--- config.mk ---
export PLATFORM = ihp-sg13g2
export DESIGN_NAME = box_motion_flat
export DESIGN_NICKNAME = d
export VERILOG_FILES = /design/src/rtl/flappy_pkg.sv /design/src/rtl/box_motion_if.sv /design/src/rtl/box_collide.sv /design/src/rtl/box_motion.sv /design/src/flat_wrapper.sv
export SDC_FILE = /design/constraint.sdc
export NUM_CORES = 1
export LEC_CHECK = 0
export BUFFER_PORTS_ARGS = -buffer_cell sg13g2_buf_4
export CELL_PAD_IN_SITES_DETAIL_PLACEMENT = 0
export CELL_PAD_IN_SITES_GLOBAL_PLACEMENT = 2
export CORE_MARGIN = 24
export CORE_UTILIZATION = 34
export CTS_CLUSTER_SIZE = 7
export DETAILED_ROUTE_END_ITERATION = 10
export PLACE_DENSITY = 0.91
export SLEW_MARGIN = 25
export SYNTH_ARGS = -nofsm -noshare
export SYNTH_HDL_FRONTEND = slang
export SYNTH_SLANG_ARGS = --single-unit
--- constraint.sdc ---
create_clock -name clk -period 2.59 [get_ports clk]
set_input_delay 0.1295 -clock clk [delete_from_list [all_inputs] [get_ports clk]]
set_output_delay 0.1295 -clock clk [all_outputs]
set_load 0.005 [all_outputs]
--- src/rtl/flappy_pkg.sv ---
// Shared constants, motion-state encoding and the y-clamp helper for the
// flappy box datapath.
package flappy_pkg;

    typedef enum logic [1:0] {
        HOLD = 2'b00,
        FLY  = 2'b01,
        DEAD = 2'b10
    } box_state_e;

    localparam int SCREEN_H = 480;
    localparam int FLOOR_Y  = SCREEN_H;
    localparam int BOX_X    = 100;
    localparam int BOX_SIZE = 16;
    localparam int PIPE_W   = 52;
    localparam int Y_START  = 232;
    localparam int GRAVITY  = 1;
    localparam int JUMP_VEL = -8;
    localparam int VEL_MAX  = 10;
    localparam int Y_MAX    = FLOOR_Y - BOX_SIZE;

    // Saturate a signed candidate position into [0, Y_MAX].
    function automatic logic [9:0] clamp_y(input logic signed [11:0] y_s);
        logic [9:0] r;
        if (y_s < 0)
            r = '0;
        else if (y_s > Y_MAX)
            r = Y_MAX[9:0];
        else
            r = y_s[9:0];
        return r;
    endfunction

endpackage

--- src/rtl/box_motion_if.sv ---
// Game-side signal bundle for box_motion: control/pipe inputs and box outputs.
interface box_motion_if;
    logic       game_en;
    logic       game_reset;
    logic       up;
    logic       frame_tick;
    logic [9:0] pipe_x;
    logic [9:0] gap_top;
    logic [9:0] gap_bot;
    logic [9:0] box_y;
    logic       collision;
    logic [1:0] box_state;

    modport master (
        output game_en, game_reset, up, frame_tick, pipe_x, gap_top, gap_bot,
        input  box_y, collision, box_state
    );

    modport slave (
        input  game_en, game_reset, up, frame_tick, pipe_x, gap_top, gap_bot,
        output box_y, collision, box_state
    );
endinterface

--- src/rtl/box_collide.sv ---
// Combinational hit test of the box against the floor and the nearest pipe.
// Define CEIL_COLLISION_EN to make y == 0 a hit as well.
module box_collide
    import flappy_pkg::*;
(
    input  logic [9:0] box_y,
    input  logic [9:0] pipe_x,
    input  logic [9:0] gap_top,
    input  logic [9:0] gap_bot,
    output logic       hit
);
    localparam logic [10:0] BOX_L  = BOX_X[10:0];
    localparam logic [10:0] BOX_R  = 11'(BOX_X + BOX_SIZE - 1);
    localparam logic [10:0] PIPE_E = 11'(PIPE_W - 1);
    localparam logic [10:0] BOX_E  = 11'(BOX_SIZE - 1);

    logic [10:0] pipe_r;
    logic [10:0] box_b;
    logic        overlap;
    logic        outside_gap;
    logic        floor_hit;
    logic        ceil_hit;

    // 11-bit sums so pipe_x near 1023 cannot wrap into the box column.
    assign pipe_r      = {1'b0, pipe_x} + PIPE_E;
    assign box_b       = {1'b0, box_y} + BOX_E;
    assign overlap     = ({1'b0, pipe_x} <= BOX_R) && (pipe_r >= BOX_L);
    assign outside_gap = (box_y < gap_top) || (box_b > {1'b0, gap_bot});
    assign floor_hit   = (box_y == Y_MAX[9:0]);

`ifdef CEIL_COLLISION_EN
    assign ceil_hit = (box_y == 10'd0);
`else
    assign ceil_hit = 1'b0;
`endif

    assign hit = floor_hit | ceil_hit | (overlap & outside_gap);

endmodule

--- src/rtl/box_motion.sv ---
// Box vertical motion FSM (HOLD/FLY/DEAD) with frame-rate physics and a
// registered collision flag. Ceiling collision is enabled by CEIL_COLLISION_EN.
module box_motion
    import flappy_pkg::*;
(
    input  logic         clk,
    input  logic         hard_reset_n,
    box_motion_if.slave  bm
);
    localparam logic signed [5:0] JUMP_S  = JUMP_VEL[5:0];
    localparam logic signed [5:0] GRAV_S  = GRAVITY[5:0];
    localparam logic signed [5:0] VMAX_S  = VEL_MAX[5:0];
    localparam logic [9:0]        YSTRT_V = Y_START[9:0];

    box_state_e        state_q;
    logic [9:0]        y_q;
    logic signed [5:0] vel_q;
    logic              collision_q;
    logic              jump_q;
    logic              up_q;

    logic              hit;
    logic              up_edge;
    logic signed [5:0] vel_d;
    logic signed [11:0] y_sum;
    logic [9:0]        y_d;

    box_collide u_collide (
        .box_y   (y_q),
        .pipe_x  (bm.pipe_x),
        .gap_top (bm.gap_top),
        .gap_bot (bm.gap_bot),
        .hit     (hit)
    );

    assign up_edge = bm.up & ~up_q;

    // Candidate velocity/position applied only on a frame tick in FLY.
    always_comb begin
        vel_d = vel_q;
        if (jump_q || up_edge)
            vel_d = JUMP_S;
        else if (vel_q >= VMAX_S)
            vel_d = VMAX_S;
        else
            vel_d = vel_q + GRAV_S;
        y_sum = $signed({2'b00, y_q}) + $signed({{6{vel_d[5]}}, vel_d});
        y_d   = clamp_y(y_sum);
    end

    always_ff @(posedge clk) begin
        if (!hard_reset_n) begin
            state_q     <= HOLD;
            y_q         <= YSTRT_V;
            vel_q       <= '0;
            collision_q <= 1'b0;
            jump_q      <= 1'b0;
            up_q        <= 1'b0;
        end else begin
            up_q <= bm.up;
            if (bm.game_reset) begin
                state_q     <= HOLD;
                y_q         <= YSTRT_V;
                vel_q       <= '0;
                collision_q <= 1'b0;
                jump_q      <= 1'b0;
            end else begin
                case (state_q)
                    HOLD: begin
                        y_q         <= YSTRT_V;
                        vel_q       <= '0;
                        collision_q <= 1'b0;
                        jump_q      <= 1'b0;
                        if (bm.game_en)
                            state_q <= FLY;
                    end
                    FLY: begin
                        collision_q <= hit;
                        // A hit or a dropped enable freezes the box where it is.
                        if (hit || !bm.game_en) begin
                            state_q <= DEAD;
                        end else if (bm.frame_tick) begin
                            vel_q  <= vel_d;
                            y_q    <= y_d;
                            jump_q <= 1'b0;
                        end else if (up_edge) begin
                            jump_q <= 1'b1;
                        end
                    end
                    DEAD: begin
                    end
                    default: state_q <= HOLD;
                endcase
            end
        end
    end

    assign bm.box_y     = y_q;
    assign bm.collision = collision_q;
    assign bm.box_state = state_q;

endmodule

--- src/flat_wrapper.sv ---
// flat-port wrapper written by rule: the top's interface ports become plain ports
module box_motion_flat import flappy_pkg::*;
  (clk, hard_reset_n, bm_game_en, bm_game_reset, bm_up, bm_frame_tick, bm_pipe_x, bm_gap_top, bm_gap_bot, bm_box_y, bm_collision, bm_box_state);
  box_motion_if bm_i ();
  input  logic clk;
  input  logic hard_reset_n;
  input wire logic [$bits(bm_i.game_en)-1:0] bm_game_en;
  input wire logic [$bits(bm_i.game_reset)-1:0] bm_game_reset;
  input wire logic [$bits(bm_i.up)-1:0] bm_up;
  input wire logic [$bits(bm_i.frame_tick)-1:0] bm_frame_tick;
  input wire logic [$bits(bm_i.pipe_x)-1:0] bm_pipe_x;
  input wire logic [$bits(bm_i.gap_top)-1:0] bm_gap_top;
  input wire logic [$bits(bm_i.gap_bot)-1:0] bm_gap_bot;
  output wire logic [$bits(bm_i.box_y)-1:0] bm_box_y;
  output wire logic [$bits(bm_i.collision)-1:0] bm_collision;
  output wire logic [$bits(bm_i.box_state)-1:0] bm_box_state;
  assign bm_i.game_en = bm_game_en;
  assign bm_i.game_reset = bm_game_reset;
  assign bm_i.up = bm_up;
  assign bm_i.frame_tick = bm_frame_tick;
  assign bm_i.pipe_x = bm_pipe_x;
  assign bm_i.gap_top = bm_gap_top;
  assign bm_i.gap_bot = bm_gap_bot;
  assign bm_box_y = bm_i.box_y;
  assign bm_collision = bm_i.collision;
  assign bm_box_state = bm_i.box_state;
  box_motion u_core (.clk(clk), .hard_reset_n(hard_reset_n), .bm(bm_i));
endmodule
==> results of run 1 <==
## metrics by stage
step           area, um2  util, %  worst slack (ns)  power, mW
2_1_floorplan       4210        -             0.767      0.468
3_3_place_gp        4780     41.5             0.439      0.510
3_5_place_dp        4780     41.5             0.416      0.510
4_1_cts             4850     42.1             0.401      0.658
5_1_grt             4850     42.1             0.195      0.680
6_report            4850     42.1             0.395      0.651
## path summary, 6_finish.rpt
kind	slack [ns]	startpoint	endpoint	cells after the start
worst min-delay path	0.09	bm_up	u_core.up_q	2
worst max register to register	0.40	u_core.bm.box_y[0]	u_core.bm.box_y[1]	10
worst max-delay path	0.40	u_core.bm.box_y[0]	u_core.bm.box_y[1]	10
worst min register to register	0.32	u_core.jump_q	u_core.jump_q	2
## worst reg2reg max path: stages (launching register included)
cell and delay (ns):
dfrbpq_1 0.27, buf_2 0.17, nor4_1 0.07, a221oi_1 0.19, o21ai_1 0.19, a221oi_1 0.23, a21oi_1 0.20, a21o_1 0.21
a221oi_1 0.31, a21oi_1 0.14, o21ai_1 0.10
## where the power goes
part | internal [mW] | switching [mW]
clock | 0.0711 | 0.0737
sequential | 0.410 | 0.00153
combinational | 0.0504 | 0.0440
## state kept, by name, indices dropped and copies added (netlist names)
name / count
u_core.bm.box_y: 9
u_core.up_q: 1
u_core.jump_q: 1
u_core.bm.collision: 1
u_core.bm.box_state: 2
u_core.vel_q: 6
## placed cells by master (no fill, tap or decap), types with 2 or more instances in the layout
| cell | netlist | routed |
|---|---|---|
| dfrbpq_1 | 20 | 20 |
| or4_1 | 2 | 2 |
| nand3_1 | 9 | 9 |
| inv_1 | 24 | 24 |
| nor4_1 | 5 | 5 |
| nand4_1 | 8 | 8 |
| nand2_1 | 26 | 26 |
| tiehi | 1 | 20 |
| xnor2_1 | 9 | 9 |
| nand3b_1 | 4 | 4 |
| buf_4 | 5 | 52 |
| buf_1 | 6 | 17 |
| nor3_1 | 19 | 19 |
| or4_2 | 2 | 2 |
| a21o_1 | 9 | 9 |
| or2_1 | 7 | 7 |
| nand2b_1 | 14 | 14 |
| xor2_1 | 3 | 3 |
| nor2b_1 | 11 | 11 |
| and3_1 | 3 | 3 |
| a221oi_1 | 14 | 14 |
| a22oi_1 | 9 | 9 |
| nor2_1 | 24 | 24 |
| o21ai_1 | 42 | 42 |
| a21oi_1 | 26 | 26 |
| mux2_2 | 2 | 2 |
| and2_1 | 12 | 12 |
## final cells by class
class	instances	area (um2)
fill	788	6680
multi-input combinational	270	2700
sequential	20	980
timing repair buffer	65	815
tie	21	152
inverter	24	131
clock buffer	5	72.6
## layer usage
metal | vias to the layer above | wire length [um] | GRT usage [%]
Metal5 | - | 0 | 0
Metal4 | 0 | 360 | 0
Metal3 | 84 | 4210 | 8.16
Metal2 | 1122 | 4860 | 13.6
Metal1 | 1326 | - | -
## cell families after synthesis
group / count (synthesis) / share of synthesized area [%]
simple gates: 154 / 35.0
compound gates: 101 / 25.7
buf+inv: 41 / 9.18
flops: 20 / 24.1
xor+xnor: 12 / 4.28
mux: 3 / 1.43
other cells: 2 / 0.357
## Yosys cell counts (11+ instances only)
cell type / instances / area share [%]
nor2b_1: 11 / 2.5
nor3_1: 19 / 4.2
a21oi_1: 26 / 5.8
nor2_1: 24 / 4.3
dfrbpq_1: 20 / 24
nand2_1: 26 / 4.6
nand2b_1: 14 / 3.1
o21ai_1: 42 / 9.4
inv_1: 24 / 3.2
a221oi_1: 14 / 5.0
and2_1: 12 / 2.7
==> qor.txt, run 1 <==
First-pass GRT wire length = 15200 um
Chip height = 157 um
Antenna violation net count after detailed routing = 0
Final setup viols = 0
Max-fanout violation count = 0
CP max FO = 8
Number of synthesized register bits = 20
Mapped Area = 0.00407 mm2
F_max = 456 MHz
Clock Skew = 0.00404 ns
Netlist cell types = 40
Initial Util = 35.3%
GR Overflow Total = 0
Slowest stage cell on the critical path = a221oi_1
Initial DRC Count = 183
Final Hold Vio Count = 0
CTS tree = built
HPWL Detailed = 7870 um
Most numerous cell on the critical path = a221oi_1
Post-route DRC = 0
CP bufs+invs = 1
Fin nets = 443
DP Cell Count = 400
Vias post-DR = 2532
CTS max path bufs = 2
Core ar. = 0.0115 mm2
Layout cell share with drive strength beyond 1 = 15.8%
Crit path DAT = 2.26 ns
CTS buffer count = 5
Worst-margin pin slew = 0.401 ns
I/O Buffers = 47
RSZ-0062 raised after global routing = false
Cell family with most CP delay = compound AO/OA/AOI/OAI gates
Post-CTS resize count = 0
Clk Latency, worst-skew pair = 0.19 ns
Tcrit/Tclk final = 84.7%
Antenna cell count = 0
Startpoint class of the critical path = register
Synth warn = 1
Syn_area_per_cell = 12.2 um2
IO Pins = 49
Reg clk slew, reported paths = 0.04 ns
DR pass1 iterations = 4
Max stage delay on crit path = 0.31 ns
CP endpoint kind = register
# Taps = 0
Total routed wirelength = 9440 um
Max-slew violation count = 0
Root buffer cell = buf_4
Status = finished, final reports clean
CTS sink cnt = 20
GPL Wtd Cong = 0.491
Max_cap viols = 0
Sequential area share after synthesis = 24.1%
Deepest level of the CTS H-tree = 2
Hold slack = 0.0909 ns
Largest net degree at the start of global routing = 9
DIE AREA = 0.0248 mm2
Worst setup path class = reg -> reg
Post-CTS Hold Fix Bufs = 0
Die X = 157 um
Final setup TNS = 0 ns
Layout area overhead = 19.2%
Critical-path cell list = buf_2, nor4_1, a221oi_1, o21ai_1, a221oi_1, a21oi_1, a21o_1, a221oi_1, a21oi_1, o21ai_1
Slew HR = 84.0%
Antenna violations before repair = 0
Cells after Synth = 333
Final min period = 2.19 ns
Vias in the first global route = 2500
Worst EP required = 2.65 ns
Static leakage = 430 nW
Post-CTS Setup Inserts = 0
Vias/cell = 6.25
Wire per inst = 23.3 um
Max VDD drop = 1.82 mV
GRT Resource Usage Total = 5.28%
FP Rows = 28
Most used DFF post-synth = dfrbpq_1
Cell Count, Final, Fillers Out = 405
Pwr dens = 134 mW/mm2
Worst min path class = in -> reg
Note: power is estimated with default switching activity, not from simulation.
==> inputs of run 2 (changes only) <==
Clock period 2.59 ns to 2.1 ns, I/O delays scaled along.
==> run 2 against run 1 <==
  * Via count up 2.8%
  * Clock power rose by 26%
  * Non-clock buffer count up 29
  * Combinational power grew 29%
  * Worst setup slack got worse by 0.26 ns
  * Clock-buffer cell count unchanged
  * Maximum frequency up 11%
  * Die area stayed put
  * Sequential share of layout area is 1.0 points lower
  * Register-to-register slack worse by 0.26 ns
  * First-iteration DRC count down 12%
  * Design area is 5.5% higher
  * Critical endpoint unchanged
  * Largest power group unchanged
==> qor.txt, run 2 (synthesis gave the netlist of run 1 again) <==
Max reg flops = 9 (unchanged)
Status = finished, final reports clean
Core ar. = 0.0115 mm2 (unchanged)
Post-Place Setup Slack = 0.0980 ns (-0.318 ns)
Die X = 157 um (unchanged)
Worst setup path class = reg -> reg
FF-to-FF setup slack = 0.13 ns (-0.26 ns)
Wire per inst = 22.9 um (-1.8%)
Pwr dens = 159 mW/mm2 (+18%)
DR pass1 iterations = 4 (unchanged)
Vias/cell = 6.00 (-4.1%)
Final setup viols = 0 (unchanged)
FP Rows = 28 (unchanged)
GR Overflow Total = 0 (unchanged)
Root buffer cell = buf_4
Worst Setup EP = u_core.bm.box_y[1]
CTS buffer count = 5 (unchanged)
Startpoint class of the critical path = register
DIE AREA = 0.0248 mm2 (unchanged)
Max VDD drop = 3.92 mV (+120%)
Crit. Startpoint = u_core.vel_q[1]
Layout cell share with drive strength beyond 1 = 17.3% (+1.5 points)
F_max = 508 MHz (+11%)
Hold slack = 0.0656 ns (-0.0254 ns)
Fillers = 754 (-4.3%)
Max-fanout violation count = 0 (unchanged)
CP endpoint kind = register
Setup WS post-layout = 0.131 ns (-0.264 ns)
GPL Wtd Cong = 0.491 (-0.16%)
Vias in the first global route = 2642 (+5.7%)
HPWL Detailed = 8270 um (+5.0%)
Crit path DAT = 2.04 ns (-0.22 ns)
Commonest non-fill, non-tap cell in the layout = buf_4
Cell Count, Final, Fillers Out = 434 (+7.2%)
CTS max path bufs = 2 (unchanged)
Static leakage = 420 nW (-2.2%)
Commonest cells after routing, fill and taps aside = buf_4, o21ai_1, buf_1, nand2_1, a21oi_1
CTS sink cnt = 20 (unchanged)
Slew HR = 89.5% (+5.5 points)
Slowest stage cell on the critical path = dfrbpq_1
Clock Skew = 0.00492 ns (+0.000879 ns)
I/O Buffers = 47 (unchanged)
Vias post-DR = 2602 (+2.8%)
Cell family with most CP delay = compound AO/OA/AOI/OAI gates
Post-route DRC = 0 (unchanged)
DRT Metal2 WL = 5020 um (+3.3%)
Worst-margin pin slew = 0.263 ns (-0.138 ns)
DR WL Metal4 = 210 um (-42%)
Antenna violations before repair = 0 (unchanged)
Antenna violation net count after detailed routing = 0 (unchanged)
Fin nets = 472 (+6.5%)
Max-slew violation count = 0 (unchanged)
Max stage delay on crit path = 0.26 ns (-0.05 ns)
Metal3 WL = 4700 um (+11%)
Layout area overhead = 25.7%
Worst EP required = 2.17 ns (-0.48 ns)
R2R Path Start = u_core.vel_q[1]
Cell depth of the worst setup path = 12 (+2)
# Taps = 0 (unchanged)
Worst min path class = in -> reg
GRT Resource Usage Total = 5.54% (+0.27 points)
Max_cap viols = 0 (unchanged)
Clk Latency, worst-skew pair = 0.19 ns (about the same)
Critical-path cell list = buf_2, nand4_1, xnor2_1, a21oi_1, a21oi_1, a221oi_1, nand4_1, and2_2, a221oi_1, buf_2, a21oi_1, o21ai_1
Post-CTS Hold Fix Bufs = 0 (unchanged)
Tcrit/Tclk final = 93.7% (+9.0 points)
Final setup TNS = 0 ns (unchanged)
IO Pins = 49 (unchanged)
Reg-to-reg critical path endpoint = u_core.bm.box_y[1]
Most numerous cell on the critical path = a21oi_1
Total routed wirelength = 9930 um (+5.3%)
Antenna cell count = 0 (unchanged)
Reg clk slew, reported paths = 0.05 ns (about the same)
CP bufs+invs = 2 (+1)
CTS tree = built
Chip height = 157 um (unchanged)
FF/Latch Area = 980 um2 (unchanged)
First-pass GRT wire length = 15900 um (+4.9%)
Total Power = 0.812 mW (+25%)
Largest net degree at the start of global routing = 9 (unchanged)
Cells on worst reg2reg path = 12 (+2)
Initial DRC Count = 161 (-12%)
Deepest level of the CTS H-tree = 2 (unchanged)
DP Cell Count = 422 (+5.5%)
CP max FO = 7 (-1)
Initial Util = 35.3% (unchanged)
Final min period = 1.97 ns (-0.226 ns)
Final Hold Vio Count = 0 (unchanged)
Multi-input logic area = 0.00271 mm2 (+0.27%)
-- run 2: cell count changes in the layout (fill, tap and decap cells not counted) --
cell    before  now
buf_1       17   36
buf_2        1    9
buf_8        0    2
nor3_1      19   18
nor3_2       1    2
-- run 2: worst min path at each step --
stage,cells past startpoint,to,slack [ns],start
2_1_floorplan,1,u_core.up_q,0.19,bm_up
3_3_place_gp,2,u_core.up_q,0.27,hard_reset_n
3_5_place_dp,2,u_core.up_q,0.27,bm_up
4_1_cts,2,u_core.up_q,0.06,bm_up
5_1_grt,2,u_core.up_q,0.05,hard_reset_n
6_report,2,u_core.up_q,0.07,bm_up
-- run 2: timing repair --
item                       4_1_cts  5_1_grt
setup buffers                    0        7
setup endpoints to repair        0       11
gates resized for setup          0        1
-- run 2: layer usage --
metal	up-vias	GRT usage [%]	part of all wire, %
Metal3	42	9.19	47
Metal5	-	0	0
Metal4	0	0	2.1
Metal1	1392	-	-
Metal2	1168	13.5	51
-- run 2: area by class of cell --
cell class | instances | share of cell area, %
flip-flops and latches | 20 | 19.1
repair buffers | 94 | 21.0
clock buffers | 5 | 1.42
tie cells | 21 | 2.98
multi-input cells | 270 | 53.0
inverters | 24 | 2.55
-- run 2: power by group --
part           internal (mW)  switching, mW  total [mW]
clock                 0.0878         0.0942       0.182
combinational         0.0654         0.0566       0.122
sequential             0.506        0.00198       0.508
total                  0.659          0.153       0.812
-- run 2: stage by stage --
step / cell area [um2] / utilization, %
after floorplan: 4210 / -
after global placement: 4980 / 43.2
after detailed placement: 4980 / 43.2
after CTS: 5060 / 43.8
after global routing: 5120 / 44.4
final: 5120 / 44.4
==> inputs of run 3 (changes only) <==
Settings changed: CORE_UTILIZATION 34 to 35, CTS_BUF_LIST set to sg13g2_buf_2, PLACE_DENSITY 0.91 to 0.93.
==> run 3 against run 2 <==
  * Routed wire length fell by 3.1%
  * Power shrank 5.9%
  * First-iteration DRC count is 46% higher
  * Worst setup slack improved by 0.050 ns
  * Critical path type unchanged
  * Critical path depth unchanged
  * Maximum frequency grew 2.6%
  * Sequential share of layout area up 0.65 points
==> qor.txt, run 3 (synthesis gave the netlist of run 1 again) <==
GRT Resource Usage Total = 5.42% (-0.13 points)
Max_cap viols = 0 (unchanged)
Critical-path cell list = nand2_1, a221oi_1, o21ai_1, buf_1, or4_2, nand4_1, nand3_1, a21o_1, a221oi_1, buf_1, o21ai_1, nand2_1
Die X = 156 um (-1.0%)
Slowest stage cell on the critical path = dfrbpq_1
CP endpoint kind = register
Startpoint class of the critical path = register
Wire per inst = 22.8 um (-0.38%)
Slew HR = 88.4% (-1.1 points)
Worst setup path class = reg -> reg
F_max = 521 MHz (+2.6%)
R2R Path Start = u_core.vel_q[3]
Vias/cell = 6.02 (+0.43%)
Vias in the first global route = 2567 (-2.8%)
Pwr dens = 154 mW/mm2 (-3.0%)
Hold endpoint = u_core.up_q
Layout area overhead = 22.0%
CTS tree = built
Chip height = 156 um (-1.0%)
Max-slew violation count = 0 (unchanged)
DP Cell Count = 412 (-2.4%)
DR pass1 iterations = 5 (+1)
Hold path depth = 2 (unchanged)
Antenna violations before repair = 0 (unchanged)
GPL Wtd Cong = 0.522 (+6.4%)
Worst EP required = 2.20 ns (+0.03 ns)
Commonest cells after routing, fill and taps aside = buf_4, o21ai_1, buf_1, a21oi_1, nand2_1
IO Pins = 49 (unchanged)
Clk Latency, worst-skew pair = 0.20 ns (about the same)
DRT Metal2 WL = 4790 um (-4.7%)
Tcrit/Tclk final = 91.4% (-2.4 points)
GR Overflow Total = 0 (unchanged)
Status = finished, final reports clean
Commonest non-fill, non-tap cell in the layout = buf_4
Post-route DRC = 0 (unchanged)
CTS sink cnt = 20 (unchanged)
Worst-margin pin slew = 0.290 ns (+0.0274 ns)
Static leakage = 389 nW (-7.4%)
FP Rows = 27 (-3.6%)
Core ar. = 0.0110 mm2 (-4.8%)
Final Hold Vio Count = 0 (unchanged)
Reg-to-reg critical path endpoint = u_core.bm.box_y[0]
Total Power = 0.764 mW (-5.9%)
Worst min path class = in -> reg
Initial Util = 37.1% (+1.8 points)
CP max FO = 7 (unchanged)
DR WL Metal4 = 253 um (+20%)
Max stage delay on crit path = 0.26 ns (about the same)
Clock Skew = 0.00930 ns (+0.00438 ns)
Initial DRC Count = 235 (+46%)
Crit path DAT = 2.01 ns (-0.03 ns)
Post-CTS Hold Fix Bufs = 0 (unchanged)
HPWL Detailed = 8040 um (-2.8%)
Max reg flops = 9 (unchanged)
Vias post-DR = 2541 (-2.3%)
Root buffer cell = buf_2
Final setup viols = 0 (unchanged)
CTS max path bufs = 2 (unchanged)
Metal3 WL = 4580 um (-2.5%)
RSZ-0062 raised after global routing = false
Antenna cell count = 0 (unchanged)
DIE AREA = 0.0243 mm2 (-2.0%)
FF-to-FF setup slack = 0.18 ns (+0.05 ns)
Antenna violation net count after detailed routing = 0 (unchanged)
Layout cell share with drive strength beyond 1 = 16.8% (-0.46 points)
Total routed wirelength = 9620 um (-3.1%)
CP bufs+invs = 2 (unchanged)
Final Cell Area = 0.00497 mm2 (-2.9%)
Max-fanout violation count = 0 (unchanged)
# Taps = 0 (unchanged)
Hold Path Origin = bm_up
Max VDD drop = 1.64 mV (-58%)
I/O Buffers = 47 (unchanged)
Largest net degree at the start of global routing = 9 (unchanged)
Fin nets = 460 (-2.5%)
Final setup TNS = 0 ns (unchanged)
First-pass GRT wire length = 15400 um (-3.5%)
Deepest level of the CTS H-tree = 2 (unchanged)
Cell family with most CP delay = compound AO/OA/AOI/OAI gates
Final min period = 1.92 ns (-0.0502 ns)
CTS buffer count = 5 (unchanged)
Post-Place Cell Area = 0.00487 mm2 (-2.3%)
Reg clk slew, reported paths = 0.07 ns (+0.02 ns)
Hold slack = 0.0573 ns (-0.00829 ns)
Cell Count, Final, Fillers Out = 422 (-2.8%)
Cells on worst reg2reg path = 12 (unchanged)
==> run 3: area by class of cell <==
type | instances | area, um2
tie | 21 | 152
multi-input combinational | 270 | 2710
timing repair buffer | 82 | 942
inverter | 24 | 131
sequential | 20 | 983
clock buffer | 5 | 45.4
fill | 729 | 6010
==> run 3: worst register-to-register path, stage delays in order (launching register included) <==
cell and delay [ns]:
dfrbpq_1 0.26, nand2_1 0.09, a221oi_1 0.19, o21ai_1 0.16, buf_1 0.11, or4_2 0.22
nand4_1 0.07, nand3_1 0.09, a21o_1 0.16, a221oi_1 0.24, buf_1 0.13, o21ai_1 0.05
nand2_1 0.03
==> run 3: metal layers <==
| layer | up-vias | GRT usage [%] | part of all wire [%] |
|---|---|---|---|
| Metal1 | 1361 | - | - |
| Metal2 | 1134 | 12.7 | 50 |
| Metal3 | 46 | 9.28 | 48 |
| Metal4 | 0 | 0 | 2.6 |
| Metal5 | - | 0 | 0 |
==> run 3: worst max path at each step <==
stage,from,to,cells after the start,slack [ns]
final,u_core.vel_q[3],u_core.bm.box_y[0],12,0.18
after global placement,u_core.vel_q[0],u_core.bm.box_y[7],10,0.15
after global routing,u_core.vel_q[2],u_core.bm.box_y[2],12,0.0005
after floorplan,u_core.vel_q[2],u_core.bm.box_y[1],10,0.28
after detailed placement,u_core.vel_q[0],u_core.bm.box_y[7],10,0.15
after CTS,u_core.vel_q[0],u_core.bm.box_y[7],10,0.12
==> run 3: what timing repair did <==
item,4_1_cts,5_1_grt
setup endpoints to repair,0,8
gates resized for setup,0,6
setup buffers,0,5
==> run 3: report_power, final <==
part           internal, mW  switching, mW
combinational        0.0640         0.0555
sequential            0.503        0.00196
clock                0.0477         0.0921
total                 0.614          0.150
==> run 3: metrics by stage <==
step           setup WS (ns)  utilization, %
2_1_floorplan          0.277               -
3_3_place_gp           0.151            44.4
3_5_place_dp           0.150            44.4
4_1_cts                0.123            44.8
5_1_grt             0.000515            45.3
6_report               0.182            45.3
